The PDK used here is ASAP7 with modified .lib files: the timing, capacitance and power values were changed, while the .lef, .gds and wire RC files are unchanged. All results below are for the modified .lib, and differ from what the original PDK gives.

===== src/rtl/pll_rst_lock_ctrl.sv =====
// PLL reset/lock sequencer: drives pll_rst, qualifies the asynchronous locked flag,
// holds the system in reset until lock is stable, retries failed locks and reports failure.
module pll_rst_lock_ctrl #(
    parameter int RST_CYCLES   = 16,
    parameter int LOCK_STABLE  = 256,
    parameter int LOCK_TIMEOUT = 65536,
    parameter int MAX_RETRIES  = 3,
    parameter int CNT_W        = 17
) (
    input  logic       refclk,
    input  logic       rst_n,
    input  logic       pll_locked,
    input  logic       relock_req,
    output logic       pll_rst,
    output logic       sys_rst,
    output logic       ready,
    output logic       fail,
    output logic       lock_lost,
    output logic [1:0] retry_cnt,
    output logic [7:0] lost_cnt
);

    typedef enum logic [2:0] {
        S_PRST,
        S_WAIT_LOCK,
        S_STABLE,
        S_RUN,
        S_FAIL
    } state_t;

    localparam logic [CNT_W-1:0] RST_LAST   = CNT_W'(RST_CYCLES - 1);
    localparam logic [CNT_W-1:0] TMO_LAST   = CNT_W'(LOCK_TIMEOUT - 1);
    localparam logic [CNT_W-1:0] STB_LAST   = CNT_W'(LOCK_STABLE - 1);
    localparam logic [1:0]       RETRY_LAST = 2'(MAX_RETRIES - 1);
    localparam logic [1:0]       RETRY_MAX  = 2'(MAX_RETRIES);

    state_t           state_q, state_d;
    logic [CNT_W-1:0] cnt_q, cnt_d;
    logic [1:0]       retry_q, retry_d;
    logic [7:0]       lost_q, lost_d;
    logic             sync1_q, sync1_d;
    logic             lkd_q, lkd_d;
    logic             lock_lost_q, lock_lost_d;
    logic             pll_rst_q, pll_rst_d;
    logic             sys_rst_q, sys_rst_d;
    logic             ready_q, ready_d;
    logic             fail_q, fail_d;
    logic             attempt_fail;

    always_comb begin
        sync1_d      = pll_locked;
        lkd_d        = sync1_q;
        state_d      = state_q;
        cnt_d        = cnt_q;
        retry_d      = retry_q;
        lost_d       = lost_q;
        lock_lost_d  = 1'b0;
        attempt_fail = 1'b0;

        if (relock_req) begin
            state_d = S_PRST;
            retry_d = '0;
        end else begin
            unique case (state_q)
                S_PRST: begin
                    if (cnt_q == RST_LAST) state_d = S_WAIT_LOCK;
                    else                   cnt_d   = cnt_q + 1'b1;
                end
                S_WAIT_LOCK: begin
                    if (lkd_q)                  state_d      = S_STABLE;
                    else if (cnt_q == TMO_LAST) attempt_fail = 1'b1;
                    else                        cnt_d        = cnt_q + 1'b1;
                end
                S_STABLE: begin
                    if (!lkd_q) begin
                        attempt_fail = 1'b1;
                    end else if (cnt_q == STB_LAST) begin
                        state_d = S_RUN;
                        retry_d = '0;
                    end else begin
                        cnt_d = cnt_q + 1'b1;
                    end
                end
                S_RUN: begin
                    if (!lkd_q) begin
                        state_d     = S_PRST;
                        lock_lost_d = 1'b1;
                        if (lost_q != 8'hFF) lost_d = lost_q + 8'd1;
                    end
                end
                S_FAIL: ;
                default: state_d = S_PRST;
            endcase
        end

        if (attempt_fail) begin
            if (retry_q == RETRY_LAST) begin
                state_d = S_FAIL;
                retry_d = RETRY_MAX;
            end else begin
                state_d = S_PRST;
                retry_d = retry_q + 2'd1;
            end
        end

        // A relock request restarts the reset pulse even when already in PRST
        if (state_d != state_q || relock_req) cnt_d = '0;

        pll_rst_d = (state_d == S_PRST) || (state_d == S_FAIL);
        sys_rst_d = (state_d != S_RUN);
        ready_d   = (state_d == S_RUN);
        fail_d    = (state_d == S_FAIL);
    end

    always_ff @(posedge refclk or negedge rst_n) begin
        if (!rst_n) begin
            sync1_q     <= 1'b0;
            lkd_q       <= 1'b0;
            state_q     <= S_PRST;
            cnt_q       <= '0;
            retry_q     <= '0;
            lost_q      <= '0;
            lock_lost_q <= 1'b0;
            pll_rst_q   <= 1'b1;
            sys_rst_q   <= 1'b1;
            ready_q     <= 1'b0;
            fail_q      <= 1'b0;
        end else begin
            sync1_q     <= sync1_d;
            lkd_q       <= lkd_d;
            state_q     <= state_d;
            cnt_q       <= cnt_d;
            retry_q     <= retry_d;
            lost_q      <= lost_d;
            lock_lost_q <= lock_lost_d;
            pll_rst_q   <= pll_rst_d;
            sys_rst_q   <= sys_rst_d;
            ready_q     <= ready_d;
            fail_q      <= fail_d;
        end
    end

    assign pll_rst   = pll_rst_q;
    assign sys_rst   = sys_rst_q;
    assign ready     = ready_q;
    assign fail      = fail_q;
    assign lock_lost = lock_lost_q;
    assign retry_cnt = retry_q;
    assign lost_cnt  = lost_q;

endmodule


===== config.mk =====
export PLATFORM = asap7
export DESIGN_NAME = pll_rst_lock_ctrl
export DESIGN_NICKNAME = d
export VERILOG_FILES = /design/src/rtl/pll_rst_lock_ctrl.sv
export SDC_FILE = /design/constraint.sdc
export NUM_CORES = 1
export LEC_CHECK = 0
export BUFFER_PORTS_ARGS = -buffer_cell BUFx2_ASAP7_75t_R
export CAP_MARGIN = 20
export CORE_UTILIZATION = 26
export CORNER = TC
export DETAILED_ROUTE_END_ITERATION = 16
export GPL_TIMING_DRIVEN = 0
export HOLD_SLACK_MARGIN = 15.0
export PLACE_DENSITY_LB_ADDON = 0.3
export SYNTH_ARGS = -nofsm -noshare
export SYNTH_HDL_FRONTEND = slang
export SYNTH_SLANG_ARGS = --single-unit
export TC_NLDM_LIB_FILES = /design/modified/asap7sc7p5t_AO_RVT_TT_nldm_211120.lib /design/modified/asap7sc7p5t_INVBUF_RVT_TT_nldm_220122.lib /design/modified/asap7sc7p5t_OA_RVT_TT_nldm_211120.lib /design/modified/asap7sc7p5t_SIMPLE_RVT_TT_nldm_211120.lib /design/modified/asap7sc7p5t_SEQ_RVT_TT_nldm_220123.lib

===== constraint.sdc =====
# times in ps, capacitances in fF
create_clock -name refclk -period 310 [get_ports refclk]
set_clock_uncertainty 15 [all_clocks]
set_input_delay 31 -clock refclk [delete_from_list [all_inputs] [get_ports refclk]]
set_output_delay 31 -clock refclk [all_outputs]
set_load 1 [all_outputs]

===== asap7_excerpts/config.mk =====
# Some lines of asap7/config.mk
# The design's config.mk overrides what is set with ?=.
export DONT_USE_CELLS          = *x1p*_ASAP7* *xp*_ASAP7*
export DONT_USE_CELLS          += SDF* ICG*
export PLACE_DENSITY ?= 0.60
export MIN_ROUTING_LAYER       ?= M2
export MIN_CLK_ROUTING_LAYER   ?= M4
export MAX_ROUTING_LAYER       ?= M7

===== asap7_excerpts/tech.lef =====
# Some lines of asap7/lef/asap7_tech_1x_201209.lef
LAYER M1
  TYPE ROUTING ;
  DIRECTION VERTICAL ;
  PITCH 0.036 ;
  WIDTH 0.018 ;
END M1
LAYER M2
  TYPE ROUTING ;
  DIRECTION HORIZONTAL ;
  WIDTH 0.018 ;
  PITCH 0.045 0.036 ;
END M2
LAYER M3
  TYPE ROUTING ;
  DIRECTION VERTICAL ;
  PITCH 0.036 ;
  WIDTH 0.018 ;
END M3
LAYER M4
  TYPE ROUTING ;
  DIRECTION HORIZONTAL ;
  PITCH 0.048 ;
  WIDTH 0.024 ;
END M4
LAYER M5
  TYPE ROUTING ;
  DIRECTION VERTICAL ;
  PITCH 0.048 ;
  WIDTH 0.024 ;
END M5
LAYER M6
  TYPE ROUTING ;
  DIRECTION HORIZONTAL ;
  PITCH 0.064 ;
  WIDTH 0.032 ;
END M6
LAYER M7
  TYPE ROUTING ;
  DIRECTION VERTICAL ;
  PITCH 0.064 ;
  WIDTH 0.032 ;
  TYPE ROUTING ;
  DIRECTION VERTICAL ;
END M7
# Some lines of asap7/lef/asap7sc7p5t_28_R_1x_220121a.lef
SITE asap7sc7p5t
  CLASS CORE ;
  SIZE 0.054 BY 0.270 ;
END asap7sc7p5t

===== asap7_excerpts/setRC.tcl =====
# Some lines of asap7/setRC.tcl
# Resistance in kohm and capacitance in fF, per um of wire. Final timing uses extracted values instead.
set_layer_rc -layer M2 -resistance 4.62311E-02 -capacitance 1.84542E-01
set_layer_rc -layer M3 -resistance 3.63251E-02 -capacitance 1.53955E-01
set_layer_rc -layer M4 -resistance 2.03083E-02 -capacitance 1.89434E-01
set_layer_rc -layer M5 -resistance 1.93005E-02 -capacitance 1.71593E-01
set_layer_rc -layer M6 -resistance 1.18619E-02 -capacitance 1.76146E-01
set_layer_rc -layer M7 -resistance 1.25311E-02 -capacitance 1.47030E-01
set_wire_rc -signal -resistance 3.23151E-02 -capacitance 1.73323E-01
set_wire_rc -clock -resistance 5.13971E-02 -capacitance 1.44549E-01

===== asap7_excerpts/modified/cells.lib =====
/* Modified .lib (not the original ASAP7 values) */
/* An excerpt, not the whole library; the values are the modified ones that the flow read. Cells:
   for some kinds of gate, the type with the most instances after synthesis of run 1. It also covers
   part of the worst setup path after layout of run 1. Delay tables are given for some arcs of that
   path, cut to the rows and columns near its slews and loads. The other tables are samples, cut to
   their first index points. All files have the units and conditions of the first. Other cells,
   attributes and tables are omitted. */
/* /design/modified/asap7sc7p5t_AO_RVT_TT_nldm_211120.lib (modified) */
library (asap7sc7p5t_AO_RVT_TT_nldm_211120) {
  delay_model : table_lookup;
  capacitive_load_unit (1,ff);
  leakage_power_unit : "1pW";
  time_unit : "1ps";
  voltage_unit : "1V";
  nom_voltage : 0.7;
  lu_table_template (delay_template_7x7_x1) {
    variable_1 : input_net_transition;
    variable_2 : total_output_net_capacitance;
  }
  power_lut_template (power_template_7x7_x1) {
    variable_1 : input_transition_time;
    variable_2 : total_output_net_capacitance;
  }
  cell (AO31x2_ASAP7_75t_R) {
    area : 0.23328;
    leakage_power () {
      value : 294.844;
    }
    pin (Y) {
      direction : output;
      function : "(A1 * A2 * A3) + (B)";
      timing () {
        related_pin : "A2";
        timing_sense : positive_unate;
        timing_type : combinational;
        cell_rise (delay_template_7x7_x1) {
          index_1 ("10, 20, 40");
          index_2 ("2.88, 5.76");
          values ( \
            "20.4421, 25.4665", \
            "22.2795, 27.3112", \
            "25.4846, 30.58" \
          );
        }
      }
      internal_power () {
        related_pin : "B";
        when : "(!A1 * !A2 * !A3)";
        rise_power (power_template_7x7_x1) {
          index_1 ("5, 10, 20");
          index_2 ("1.44, 2.88, 5.76");
          values ( \
            "0.208793, 0.221062, 0.232282", \
            "0.19577, 0.207275, 0.220381", \
            "0.181357, 0.189083, 0.200138" \
          );
        }
      }
    }
    pin (A1) {
      direction : input;
      capacitance : 1.03003;
    }
    pin (A2) {
      direction : input;
      capacitance : 0.958774;
    }
    pin (A3) {
      direction : input;
      capacitance : 0.949205;
    }
    pin (B) {
      direction : input;
      capacitance : 0.847951;
    }
  }
}
/* /design/modified/asap7sc7p5t_INVBUF_RVT_TT_nldm_220122.lib (modified) */
library (asap7sc7p5t_INVBUF_RVT_TT_nldm_211120) {
  lu_table_template (delay_template_7x7_x1) {
    variable_1 : input_net_transition;
    variable_2 : total_output_net_capacitance;
  }
  power_lut_template (power_template_7x7_x1) {
    variable_1 : input_transition_time;
    variable_2 : total_output_net_capacitance;
  }
  cell (BUFx2_ASAP7_75t_R) {
    area : 0.0729;
    leakage_power () {
      value : 233.288;
    }
    pin (Y) {
      direction : output;
      function : "A";
      timing () {
        related_pin : "A";
        timing_sense : positive_unate;
        timing_type : combinational;
        cell_rise (delay_template_7x7_x1) {
          index_1 ("20, 40");
          index_2 ("2.88, 5.76, 11.52");
          values ( \
            "15.309, 18.9211, 25.8239", \
            "18.624, 22.2737, 29.2061" \
          );
        }
      }
    }
    pin (A) {
      direction : input;
      capacitance : 0.619764;
    }
  }
  cell (INVx1_ASAP7_75t_R) {
    area : 0.04374;
    leakage_power () {
      value : 49.1124;
    }
    pin (Y) {
      direction : output;
      function : "!A";
      timing () {
        related_pin : "A";
        timing_sense : negative_unate;
        timing_type : combinational;
        cell_rise (delay_template_7x7_x1) {
          index_1 ("5, 10");
          index_2 ("0.72, 1.44, 2.88");
          values ( \
            "4.76593, 6.79046, 10.7471", \
            "6.00256, 8.01497, 11.9459" \
          );
        }
      }
      internal_power () {
        related_pin : "A";
        rise_power (power_template_7x7_x1) {
          index_1 ("5, 10");
          index_2 ("0.72, 1.44, 2.88");
          values ( \
            "0.128871, 0.132242, 0.13452", \
            "0.123211, 0.126392, 0.127366" \
          );
        }
      }
    }
    pin (A) {
      direction : input;
      capacitance : 0.52074;
    }
  }
}
/* /design/modified/asap7sc7p5t_OA_RVT_TT_nldm_211120.lib (modified) */
library (asap7sc7p5t_OA_RVT_TT_nldm_211120) {
  lu_table_template (delay_template_7x7_x1) {
    variable_1 : input_net_transition;
    variable_2 : total_output_net_capacitance;
  }
  cell (OAI21x1_ASAP7_75t_R) {
    area : 0.11664;
    leakage_power () {
      value : 226.938;
    }
    pin (Y) {
      direction : output;
      function : "(!A1 * !A2) + (!B)";
      timing () {
        related_pin : "A1";
        timing_sense : negative_unate;
        timing_type : combinational;
        cell_rise (delay_template_7x7_x1) {
          index_1 ("10, 20, 40");
          index_2 ("2.88, 5.76");
          values ( \
            "18.5808, 28.7289", \
            "21.5982, 31.733", \
            "27.5657, 37.9493" \
          );
        }
      }
    }
    pin (A1) {
      direction : input;
      capacitance : 0.934416;
    }
    pin (A2) {
      direction : input;
      capacitance : 0.800097;
    }
    pin (B) {
      direction : input;
      capacitance : 1.05058;
    }
  }
}
/* /design/modified/asap7sc7p5t_SIMPLE_RVT_TT_nldm_211120.lib (modified) */
library (asap7sc7p5t_SIMPLE_RVT_TT_nldm_211120) {
  lu_table_template (delay_template_7x7_x1) {
    variable_1 : input_net_transition;
    variable_2 : total_output_net_capacitance;
  }
  cell (AND3x1_ASAP7_75t_R) {
    area : 0.08748;
    leakage_power () {
      value : 206.558;
    }
    pin (Y) {
      direction : output;
      function : "(A * B * C)";
      timing () {
        related_pin : "A";
        timing_sense : positive_unate;
        timing_type : combinational;
        cell_rise (delay_template_7x7_x1) {
          index_1 ("20, 40");
          index_2 ("0.72, 1.44");
          values ( \
            "17.9849, 20.5514", \
            "21.3472, 23.9908" \
          );
        }
      }
    }
    pin (A) {
      direction : input;
      capacitance : 0.501292;
    }
    pin (B) {
      direction : input;
      capacitance : 0.470063;
    }
    pin (C) {
      direction : input;
      capacitance : 0.469446;
    }
  }
  cell (NAND2x1_ASAP7_75t_R) {
    area : 0.08748;
    leakage_power () {
      value : 185.208;
    }
    pin (Y) {
      direction : output;
      function : "(!A) + (!B)";
      timing () {
        related_pin : "A";
        timing_sense : negative_unate;
        timing_type : combinational;
        cell_rise (delay_template_7x7_x1) {
          index_1 ("5, 10");
          index_2 ("0.72, 1.44");
          values ( \
            "6.4338, 8.27161", \
            "7.49735, 9.39548" \
          );
        }
      }
    }
    pin (A) {
      direction : input;
      capacitance : 0.802048;
    }
    pin (B) {
      direction : input;
      capacitance : 0.802168;
    }
  }
  cell (NOR2x1_ASAP7_75t_R) {
    area : 0.08748;
    leakage_power () {
      value : 95.1928;
    }
    pin (Y) {
      direction : output;
      function : "(!A * !B)";
      timing () {
        related_pin : "A";
        timing_sense : negative_unate;
        timing_type : combinational;
        cell_rise (delay_template_7x7_x1) {
          index_1 ("5, 10");
          index_2 ("0.72, 1.44, 2.88");
          values ( \
            "5.98252, 7.79102, 11.3538", \
            "6.95173, 8.77451, 12.3558" \
          );
        }
      }
    }
    pin (A) {
      direction : input;
      capacitance : 1.1015;
    }
    pin (B) {
      direction : input;
      capacitance : 1.1189;
    }
  }
  cell (OR3x1_ASAP7_75t_R) {
    area : 0.08748;
    leakage_power () {
      value : 100.762;
    }
    pin (Y) {
      direction : output;
      function : "(A) + (B) + (C)";
    }
    pin (A) {
      direction : input;
      capacitance : 0.473207;
    }
    pin (B) {
      direction : input;
      capacitance : 0.44245;
    }
    pin (C) {
      direction : input;
      capacitance : 0.442678;
    }
  }
  cell (OR4x1_ASAP7_75t_R) {
    area : 0.10206;
    pin (Y) {
      direction : output;
      function : "(A) + (B) + (C) + (D)";
      timing () {
        related_pin : "D";
        timing_sense : positive_unate;
        timing_type : combinational;
        cell_fall (delay_template_7x7_x1) {
          index_1 ("10, 20, 40, 80");
          index_2 ("0.72, 1.44, 2.88, 5.76");
          values ( \
            "23.3645, 25.8805, 29.9712, 36.8237", \
            "24.5204, 27.0494, 31.1397, 37.9878", \
            "26.6359, 29.1576, 33.2272, 40.0731", \
            "29.6721, 32.2726, 36.5035, 43.4613" \
          );
        }
      }
    }
    pin (A) {
      direction : input;
      capacitance : 0.47694;
    }
    pin (B) {
      direction : input;
      capacitance : 0.441484;
    }
    pin (C) {
      direction : input;
      capacitance : 0.438222;
    }
    pin (D) {
      direction : input;
      capacitance : 0.453786;
    }
  }
  cell (OR5x1_ASAP7_75t_R) {
    area : 0.11664;
    pin (Y) {
      direction : output;
      function : "(A) + (B) + (C) + (D) + (E)";
      timing () {
        related_pin : "B";
        timing_sense : positive_unate;
        timing_type : combinational;
        cell_fall (delay_template_7x7_x1) {
          index_1 ("40, 80, 160");
          index_2 ("1.44, 2.88, 5.76");
          values ( \
            "32.4512, 36.9412, 44.2983", \
            "37.3639, 42.0235, 49.5172", \
            "44.6113, 49.2632, 56.9299" \
          );
        }
      }
    }
    pin (A) {
      direction : input;
      capacitance : 0.413329;
    }
    pin (B) {
      direction : input;
      capacitance : 0.375734;
    }
    pin (C) {
      direction : input;
      capacitance : 0.374405;
    }
    pin (D) {
      direction : input;
      capacitance : 0.374909;
    }
    pin (E) {
      direction : input;
      capacitance : 0.404755;
    }
  }
  cell (TIEHIx1_ASAP7_75t_R) {
    area : 0.04374;
    leakage_power () {
      value : 1.30648;
    }
    pin (H) {
      direction : output;
      function : "1";
    }
  }
  cell (XNOR2x2_ASAP7_75t_R) {
    area : 0.16038;
    leakage_power () {
      value : 473.074;
    }
    pin (Y) {
      direction : output;
      function : "(A * B) + (!A * !B)";
      timing () {
        related_pin : "A";
        timing_sense : positive_unate;
        timing_type : combinational;
        when : "B";
        cell_rise (delay_template_7x7_x1) {
          index_1 ("5, 10, 20");
          index_2 ("1.44, 2.88");
          values ( \
            "25.0254, 29.2488", \
            "26.3449, 30.5677", \
            "28.914, 33.1229" \
          );
        }
      }
    }
    pin (A) {
      direction : input;
      capacitance : 0.904569;
    }
    pin (B) {
      direction : input;
      capacitance : 0.874524;
    }
  }
}
/* /design/modified/asap7sc7p5t_SEQ_RVT_TT_nldm_220123.lib (modified) */
library (asap7sc7p5t_SEQ_RVT_TT_nldm_220123) {
  lu_table_template (delay_template_7x7) {
    variable_1 : input_net_transition;
    variable_2 : total_output_net_capacitance;
  }
  power_lut_template (passive_power_template_7x1) {
    variable_1 : input_transition_time;
  }
  cell (DFFASRHQNx1_ASAP7_75t_R) {
    area : 0.37908;
    leakage_power () {
      value : 441.489;
    }
    pin (QN) {
      direction : output;
      function : "IQN";
      timing () {
        related_pin : "CLK";
        timing_sense : non_unate;
        timing_type : rising_edge;
        cell_fall (delay_template_7x7) {
          index_1 ("10, 20");
          index_2 ("2.88, 5.76, 11.52");
          values ( \
            "54.4669, 65.0759, 82.1553", \
            "57.1219, 67.7328, 84.8136" \
          );
        }
      }
    }
    pin (CLK) {
      direction : input;
      capacitance : 0.435125;
      internal_power () {
        when : "(!D * !RESETN * !SETN * !QN)";
        rise_power (passive_power_template_7x1) {
          index_1 ("5, 10");
          values ( \
            "0.416542, 0.412008" \
          );
        }
      }
    }
    pin (D) {
      direction : input;
      capacitance : 0.527978;
    }
    pin (RESETN) {
      direction : input;
      capacitance : 0.695403;
    }
    pin (SETN) {
      direction : input;
      capacitance : 1.01468;
    }
    ff (IQN,IQNN) {
      clear : "!SETN";
      clocked_on : "CLK";
      next_state : "!D";
      preset : "!RESETN";
    }
  }
}

# results with the modified .lib
# Cells and area after synthesis of run 1, for the excerpt's cell types
# lib_cell count area_um2
set synth_cells_by_type {}
lappend synth_cells_by_type {DFFASRHQNx1 36 13.647}
lappend synth_cells_by_type {INVx1 34 1.487}
lappend synth_cells_by_type {OR3x1 16 1.400}
lappend synth_cells_by_type {OAI21x1 11 1.283}
lappend synth_cells_by_type {AND3x1 11 0.962}
lappend synth_cells_by_type {BUFx2 11 0.802}
lappend synth_cells_by_type {AO31x2 8 1.866}
lappend synth_cells_by_type {NOR2x1 7 0.612}
lappend synth_cells_by_type {OR4x1 6 0.612}
lappend synth_cells_by_type {XNOR2x2 5 0.802}
lappend synth_cells_by_type {OR5x1 4 0.467}
lappend synth_cells_by_type {NAND2x1 4 0.350}
lappend synth_cells_by_type {TIEHIx1 1 0.044}
lappend synth_cells_by_type {{other types (19)} 55 6.299}
lappend synth_cells_by_type {total 209 30.633}

# Cell delays on the worst setup path of the routed design of run 1
# With extracted wires. A load is pins plus wire; the timer also models wire resistance, so a delay can differ from the table's value at that load.
dict set report layout_launch {
  path_kind {register -> register}
  launch_clk_at_ps 32.6
}
# lib_cell pins edges input_wire_delay_ps input_transition_ps output_load_fF arc_delay_ps out_arrival_ps
set layout_arcs {}
lappend layout_arcs {DFFASRHQNx1 {CLK to QN} {rise to fall} 0.0 13.2 5.12 63.1 95.7}
lappend layout_arcs {OR5x1 {B to Y} {fall to fall} 0.8 43.7 4.29 40.6 137.1}
lappend layout_arcs {OR4x1 {D to Y} {fall to fall} 0.7 27.1 2.84 31.5 169.3}
lappend layout_arcs {OAI21x1 {A1 to Y} {fall to rise} 0.5 18.4 3.56 23.3 193.2}
lappend layout_arcs {AO22x1 {B1 to Y} {rise to rise} 0.3 35.6 2.02 25.9 219.4}
lappend layout_arcs {AO31x2 {A2 to Y} {rise to rise} 0.1 19.0 4.52 24.4 244.0}
lappend layout_arcs {BUFx2 {A to Y} {rise to rise} 1.4 22.3 6.79 19.9 265.3}
lappend layout_arcs {AND3x1 {A to Y} {rise to rise} 1.6 21.8 0.76 18.4 285.2}
dict set report layout_capture {
  arrival_time_ps 285.3
  required_ps 314.3
  setup_slack_ps 29.0
}

# results with the modified .lib
==> impl_metrics.json, run 1 <==
{
  "worst_slack_ps": 29.0,
  "antenna_cells": 0,
  "ir_drop_mv": 4.53,
  "fp.dieW_um": 12.9,
  "fin_crit_sh": 0.906,
  "setup_viol": 0,
  "grt_max_degree": 35,
  "clockBufferDepth": 2,
  "p_sw_frac": 0.247,
  "pre_cts_ws_ps": 33.6,
  "final_cell_mix": "BUFx2, DFFASRHQNx1, TIEHIx1",
  "area_delta_synth_final_pct": 22.7,
  "yosysWarnings": 1,
  "avgViaCountPerCell": 5.83,
  "drc_errors": 0,
  "finalMaxSlewViolations": 0,
  "hpwl_um": 360,
  "crit_family": "simple AND/OR/NAND/NOR gates",
  "dr_wl_m3_um": 249,
  "cts_root_buffer": "BUFx4",
  "grt_overflow_total": 0,
  "gp_congestion": 0.521,
  "clkPwrFrac": 0.373,
  "synth_area_sq_um": 30.6,
  "synth_cell_type_count": 32,
  "row_count": 39,
  "postCtsSetupBuffers": 0,
  "crit_chain": "OR5x1, OR4x1, OAI21x1, AO22x1, AO31x2, BUFx2, AND3x1",
  "grt_usage": 0.0394,
  "grt_first_pass_wirelength_um": 864,
  "grt_pass1_vias": 1907,
  "period_minus_slack_ps": 281,
  "fp.dieH_um": 12.9,
  "endpoint_kind": "flop",
  "m4_length_um": 40,
  "htree_levels": 2,
  "worst_ep_arrival_time_ps": 285,
  "grt_use_m4": 0.0155,
  "intPower_w": 0.000190,
  "cpPeakStageDelay_ps": 63,
  "fin_util": 0.331,
  "dr.pass1.iters": 4,
  "syn_inst": 209,
  "cp-start-kind": "flop",
  "post_cts_resized": 0,
  "busiest_layer": "M2",
  "ys_seq_area_frac": 0.446,
  "power.density_nw_per_um2": 6710,
  "port_buffers": 18,
  "worstPathRequired_ps": 314,
  "dr.first_iter.drc_count": 85,
  "routed_wl_um": 526,
  "antenna_left": 0,
  "combPwrFrac": 0.093,
  "timing.max_slew.rel_slack": 0.706,
  "final-hold-violation-count": 0,
  "start_util": 0.269,
  "cts_tree": "built",
  "worstMarginPinSlew_ps": 94.0,
  "yosys_register_bits": 36,
  "io_pins": 19,
  "crit_path_max_fanout": 10,
  "use_m3": 0.0750,
  "startpoint": "cnt_q[8]",
  "post_drt_wl_per_cell_um": 1.45,
  "p_leak_nw": 44.1,
  "rsz0062_at_grt": "false",
  "fmax_ghz": 3.56,
  "power.total_w": 0.000252,
  "drive_gt1_frac": 0.356,
  "core_area_sq_um": 114,
  "cts_buffers": 5,
  "cts.sinks": 36,
  "maxCapViolations": 0,
  "switchingPower_w": 0.0000622,
  "outcome": "finished clean",
  "syn_area_per_cell_sq_um": 0.147,
  "instances_no_fill": 362,
  "m2_length_um": 229,
  "crit_type": "flop to flop",
  "use_m2": 0.0933,
  "clock_latency_ps": 33,
  "cp.buffers_inverters": 1,
  "seqPwrFrac": 0.534,
  "rr_startpoint": "cnt_q[8]",
  "num_vias": 2112,
  "clkTransAtPathRegs_ps": 13,
  "fin_nets": 287,
  "hold_class": "primary input to asynchronous set/reset pin",
  "die_area_sq_um": 165,
  "tns_ps": 0,
  "slowest_stage": "DFFASRHQNx1",
  "final_common_cell": "BUFx2",
  "dp_cells": 340
}
[cells in the mapped netlist]
master	number	area share
OR3x1	16	0.046
OR5x1	4	0.015
DFFASRHQNx1	36	0.45
INVx1	34	0.049
NAND3x1	2	0.010
OR4x1	6	0.020
OR5x2	2	0.0086
TIEHIx1	1	0.0014
BUFx2	11	0.026
AO21x1	6	0.017
AOI21x1	1	0.0038
XNOR2x1	1	0.0057
OAI21x1	11	0.042
XNOR2x2	5	0.026
AND4x1	3	0.010
NAND3x2	1	0.0095
AO22x1	1	0.0043
OR2x4	1	0.0038
AOI211x1	1	0.0057
XOR2x2	1	0.0052
AND2x2	5	0.014
AND3x1	11	0.031
AO31x2	8	0.061
BUFx3	3	0.0086
OA211x2	10	0.038
BUFx6f	2	0.0095
AND5x1	3	0.011
OR4x2	3	0.011
OA21x2	5	0.017
OR2x2	4	0.011
NOR2x1	7	0.020
NAND2x1	4	0.011
[state kept, by name (all words and copies together) (netlist names)]
register / cells
cnt_q: 17
fail: 1
lkd_d: 1
lkd_q: 1
lock_lost: 1
lost_cnt: 8
pll_rst: 1
ready: 1
retry_cnt: 2
state_q: 2
sys_rst: 1
[final cells by class]
| cell class | instances | area (sq um) |
|---|---|---|
| timing repair buffer | 32 | 2.33 |
| clock buffer | 6 | 0.656 |
| tie | 36 | 1.57 |
| clock inverter | 2 | 0.175 |
| fill | 541 | 76.1 |
| tap | 78 | 2.27 |
| inverter | 34 | 1.49 |
| buffer | 16 | 1.36 |
| multi-input combinational | 122 | 14.1 |
| sequential | 36 | 13.6 |
[layer usage]
metal  share of wire  vias up
M1                 -      829
M2              0.44     1192
M3              0.47       78
M4             0.076       13
M5             0.015        0
M6                 0        0
M7                 0        -
[power by group through the flow]
| stage | registers (W) | clock network [W] | logic, W |
|---|---|---|---|
| after CTS | 0.000135 | 0.0000976 | 0.0000236 |
| after floorplan | 0.000137 | 0 | 0.0000155 |
| final | 0.000135 | 0.0000941 | 0.0000236 |
| after global placement | 0.000138 | 0 | 0.0000204 |
| after detailed placement | 0.000138 | 0 | 0.0000204 |
| after global routing | 0.000135 | 0.000102 | 0.0000248 |
[through the flow]
stage                     cell area, sq um  hold slack (ps)
after floorplan                       32.2            -5.07
after global routing                  37.6             16.0
final                                 37.6             16.2
after global placement                35.8             17.2
after detailed placement              35.8             17.3
after CTS                             37.6             15.6
[kinds of logic (layout without fill, tap and decap cells)]
group	after synthesis	count (layout)	synth area share
flops	36	36	0.446
simple gates	72	72	0.235
xor+xnor	7	7	0.0371
other cells	1	36	0.00143
buf+inv	50	90	0.0928
compound gates	43	43	0.188
[path summary, 6_finish.rpt]
path                       cells after the start         to  slack (ps)
min in group refclk                            5      lkd_d          19
max reg2reg                                    7  cnt_q[14]          29
max                                            7  cnt_q[14]          29
min reg2reg                                    1      lkd_q          20
max in group asynchronous                      6  cnt_q[11]         214
min                                            6    sys_rst          16
[timing repair]
action | 4_1_cts | 5_1_grt
endpoints found under the hold margin | 43 | 0
endpoints found under the setup margin | 0 | 0
hold buffers | 14 | 0
[tightest hold or removal path, cell delays in order]
cell and delay (ps):
BUFx2 8, BUFx2 9, BUFx2 9, BUFx2 9, BUFx2 10, BUFx2 11
Power figures use the tool's default switching activity.
==> run 2: changes to the inputs <==
Settings changed: BUFFER_PORTS_ARGS -buffer_cell BUFx2_ASAP7_75t_R to -buffer_cell BUFx3_ASAP7_75t_R, CORE_UTILIZATION 26 to 60.
# results with the modified .lib
==> run 2 against run 1 <==
Net effect:
- maximum frequency fell by 0.61%
- core utilization grew 42 points
- via count increased by 2.0%
- register-to-register slack worse by 2 ps
- setup slack got worse by 1.7 ps
- non-clock buffer count is 3 lower
- critical endpoint is now cnt_q[16]
==> impl_metrics.json, run 2 (synthesis gave the netlist of run 1 again) <==
{
  "outcome": "finished clean",
  "port_buffers": 18,
  "routed_wl_um": 491,
  "cts_buffers": 5,
  "tns_ps": 0,
  "endpoint_kind": "flop",
  "clkTransAtPathRegs_ps": 22,
  "dr_wl_m3_um": 261,
  "start_util": 0.617,
  "worst_ep_arrival_time_ps": 286,
  "antenna_left": 0,
  "largest_reg_flops": 17,
  "r2r-end": "cnt_q[16]",
  "grt_max_degree": 37,
  "rr_worst_depth": 7,
  "cp-start-kind": "flop",
  "gp_congestion": 0.525,
  "core_area_sq_um": 49.7,
  "dp_cells": 314,
  "power.density_nw_per_um2": 7190,
  "timing.max_slew.rel_slack": 0.682,
  "hold_class": "primary input to asynchronous set/reset pin",
  "r2r_setup_slack_ps": 27,
  "maxCapViolations": 0,
  "postCtsHoldBufs": 11,
  "cts.sinks": 36,
  "num_vias": 2154,
  "regMostFlops": "cnt_q",
  "row_count": 26,
  "cts_tree": "built",
  "ir_drop_mv": 2.44,
  "p_leak_nw": 46.2,
  "instances_no_fill": 333,
  "clockBufferDepth": 2,
  "postCtsSetupBuffers": 0,
  "crit_path_max_fanout": 10,
  "grt_first_pass_wirelength_um": 838,
  "fin_nets": 284,
  "drc_errors": 0,
  "final-hold-violation-count": 0,
  "grt_usage": 0.0743,
  "rr_startpoint": "cnt_q[8]",
  "die_area_sq_um": 83.6,
  "post_drt_wl_per_cell_um": 1.47,
  "clock_latency_ps": 32,
  "avgViaCountPerCell": 6.47,
  "fmax_ghz": 3.54,
  "period_minus_slack_ps": 283,
  "io_pins": 19,
  "m4_length_um": 34,
  "area_delta_synth_final_pct": 20.9,
  "fill_cells": 265,
  "grt_pass1_vias": 1991,
  "hpwl_um": 348,
  "crit_type": "flop to flop",
  "m2_length_um": 184,
  "grt_overflow_total": 0,
  "rsz0062_at_grt": "false",
  "post_cts_resized": 0,
  "worstMarginPinSlew_ps": 102,
  "htree_levels": 2,
  "fin_crit_sh": 0.912,
  "final_cell_mix": "DFFASRHQNx1, TIEHIx1, INVx1",
  "fp.dieH_um": 9.15,
  "worstPathRequired_ps": 313,
  "dr.first_iter.drc_count": 40,
  "cts_root_buffer": "BUFx2",
  "antenna_cells": 0,
  "fp.dieW_um": 9.15,
  "setup_viol": 0,
  "dr.pass1.iters": 4,
  "drive_gt1_frac": 0.349,
  "finalMaxSlewViolations": 0
}
## run 2: cell count changes in the layout (fill, tap and decap cells not counted), sizes merged
| cell | delta |
|---|---|
| INV | -2 |
| BUF | -1 |
## run 2: through the flow
step	util	hold slack [ps]	total power (W)	setup slack (ps)	instance area, sq um
CTS	0.746	18.1	0.000267	31.4	37.0
finish	0.746	15.8	0.000266	27.3	37.0
detailed placement	0.710	16.4	0.000158	36.1	35.3
floorplan	-	-5.07	0.000153	49.6	32.2
global placement	0.710	16.3	0.000158	36.3	35.3
global route	0.746	18.0	0.000272	21.1	37.0
## run 2: worst max-delay path by stage
stage | start | to | slack, ps | depth (start not counted)
after global routing | cnt_q[8] | cnt_q[16] | 21 | 7
after CTS | cnt_q[8] | cnt_q[14] | 31 | 7
after detailed placement | cnt_q[8] | cnt_q[13] | 36 | 7
final | cnt_q[8] | cnt_q[16] | 27 | 7
after global placement | cnt_q[8] | cnt_q[15] | 36 | 7
after floorplan | cnt_q[8] | cnt_q[4] | 50 | 8
## run 2: per-layer routing
metal,vias to the layer above,GRT usage,share of wire
M7,-,0,0
M6,0,0,0
M5,0,0.0205,0.020
M4,17,0.0163,0.069
M3,121,0.158,0.53
M2,1193,0.165,0.37
M1,823,-,-
## run 2: layout make-up
cell class	instances	area, sq um	area share
Sequential cell	36	13.6	0.369
Clock buffer	8	0.977	0.0264
Tie cell	36	1.57	0.0425
Buffer	16	1.36	0.0366
Tap cell	52	1.52	0.0409
Multi-Input combinational cell	122	14.1	0.381
Timing Repair Buffer	29	2.38	0.0642
Inverter	34	1.49	0.0402
## run 2: critical path, cell delays in order, from the launching register on
cell	delay, ps
DFFASRHQNx1	66
OR5x1	41
OR4x1	31
OAI21x1	23
AO22x1	26
AO31x2	25
BUFx2	20
AND3x1	18
## run 2: report_power, final
part	internal (W)	switching (W)
sequential	0.000132	0.00000161
clock	0.0000625	0.0000472
combinational	0.0000105	0.0000125
total	0.000205	0.0000614
==> run 3: changes to the inputs <==
Settings changed: BUFFER_PORTS_ARGS -buffer_cell BUFx3_ASAP7_75t_R to -buffer_cell BUFx4_ASAP7_75t_R.
# results with the modified .lib
==> run 3 against run 2 <==
Net effect:
- flip-flop and latch count unchanged
- combinational power about the same
- register-to-register slack better by 2 ps
- core utilization down 0.35 points
- sequential share of layout area rose by 0.17 points
- first-iteration DRC count fell by 38%
- routed wire length grew 3.3%
==> impl_metrics.json, run 3 (synthesis gave the netlist of run 1 again) <==
{
  "htree_levels": 2,
  "worstMarginPinSlew_ps": 98.3,
  "antenna_left": 0,
  "regMostFlops": "cnt_q",
  "start_util": 0.617,
  "timing.max_slew.rel_slack": 0.693,
  "clockBufferDepth": 2,
  "rsz0062_at_grt": "false",
  "largest_reg_flops": 17,
  "port_buffers": 18,
  "grt_overflow_total": 0,
  "cp.buffers_inverters": 1,
  "dr.pass1.iters": 4,
  "clock_latency_ps": 31,
  "postCtsSetupBuffers": 0,
  "grt_pass1_vias": 1972,
  "p_leak_nw": 45.9,
  "cp-start-kind": "flop",
  "worst_ep_arrival_time_ps": 284,
  "crit_path_max_fanout": 10,
  "final-hold-violation-count": 0,
  "gp_congestion": 0.531,
  "grt_usage": 0.0779,
  "num_vias": 2136,
  "fp.dieH_um": 9.15,
  "cts_buffers": 5,
  "dr.first_iter.drc_count": 25,
  "post_drt_wl_per_cell_um": 1.53,
  "grt_first_pass_wirelength_um": 864,
  "avgViaCountPerCell": 6.45,
  "m2_length_um": 196,
  "drive_gt1_frac": 0.344,
  "finalMaxSlewViolations": 0,
  "core_area_sq_um": 49.7,
  "clkTransAtPathRegs_ps": 22,
  "outcome": "finished clean",
  "maxCapViolations": 0,
  "row_count": 26,
  "dr_wl_m3_um": 262,
  "crit_family": "simple AND/OR/NAND/NOR gates",
  "hold_class": "primary input to asynchronous set/reset pin",
  "cts_root_buffer": "BUFx2",
  "fin_nets": 282,
  "final_cell_mix": "DFFASRHQNx1, TIEHIx1, INVx1",
  "slowest_stage": "DFFASRHQNx1",
  "fp.dieW_um": 9.15,
  "worst_slack_ps": 28.8,
  "grt_max_degree": 37,
  "endpoint_kind": "flop",
  "area_delta_synth_final_pct": 20.3,
  "fin_crit_sh": 0.907,
  "io_pins": 19,
  "period_minus_slack_ps": 281,
  "fmax_ghz": 3.56,
  "cts.sinks": 36,
  "postCtsHoldBufs": 9,
  "m4_length_um": 33,
  "cts_tree": "built",
  "setup_viol": 0,
  "worstPathRequired_ps": 313,
  "post_cts_resized": 0,
  "pre_cts_ws_ps": 35.8,
  "antenna_cells": 0,
  "tns_ps": 0,
  "drc_errors": 0,
  "crit_chain": "OR5x1, OR4x1, OAI21x1, AO22x1, AO31x2, BUFx2, AND3x1",
  "crit_type": "flop to flop",
  "routed_wl_um": 507,
  "power.density_nw_per_um2": 6380,
  "power.total_w": 0.000235,
  "die_area_sq_um": 83.6,
  "top_layer": "M5",
  "hpwl_um": 370,
  "ir_drop_mv": 1.79,
  "cpPeakStageDelay_ps": 64
}
run 3: tightest hold or removal path: cells and delay by family:
kind	cells	cell delay, ps
buffers and inverters	3	55
run 3: layer usage:
layer | up-vias | track usage
M6 | 0 | 0
M1 | 819 | -
M5 | 0 | 0.0255
M7 | - | 0
M2 | 1194 | 0.175
M3 | 104 | 0.161
M4 | 19 | 0.0172
run 3: per-stage QoR:
stage                     utilization  hold slack [ps]  instances  instance area (sq um)
after floorplan                     -            -5.07        244                   32.2
after global placement          0.715             19.7        314                   35.5
after detailed placement        0.715             20.1        314                   35.5
after CTS                       0.742             15.9        331                   36.9
after global routing            0.742             17.0        331                   36.9
final                           0.742             10.6        331                   36.9
run 3: path summary, 6_finish.rpt:
kind                            slack [ps]  cells after the start        from          end
worst min-delay path                    11                      3       rst_n  lost_cnt[5]
max in group asynchronous              220                      3       rst_n      pll_rst
worst max register to register          29                      7    cnt_q[9]    cnt_q[16]
min in group refclk                     17                      4  relock_req         fail
worst max-delay path                    29                      7    cnt_q[9]    cnt_q[16]
worst min register to register          20                      1       lkd_d        lkd_q
run 3: where the power goes:
part	internal [W]	leakage, nW	switching [W]
combinational	0.0000103	36.4	0.0000125
sequential	0.000132	8.41	0.00000165
clock	0.0000317	1.13	0.0000470
run 3: area by class of cell:
class,count,area (sq um)
flip-flops and latches,36,13.6
fillers,256,12.8
clock buffers,6,0.510
plain buffers,16,1.36
tie cells,36,1.57
clock inverters,2,0.175
multi-input cells,122,14.1
well taps,52,1.52
repair buffers,27,2.49
inverters,34,1.49
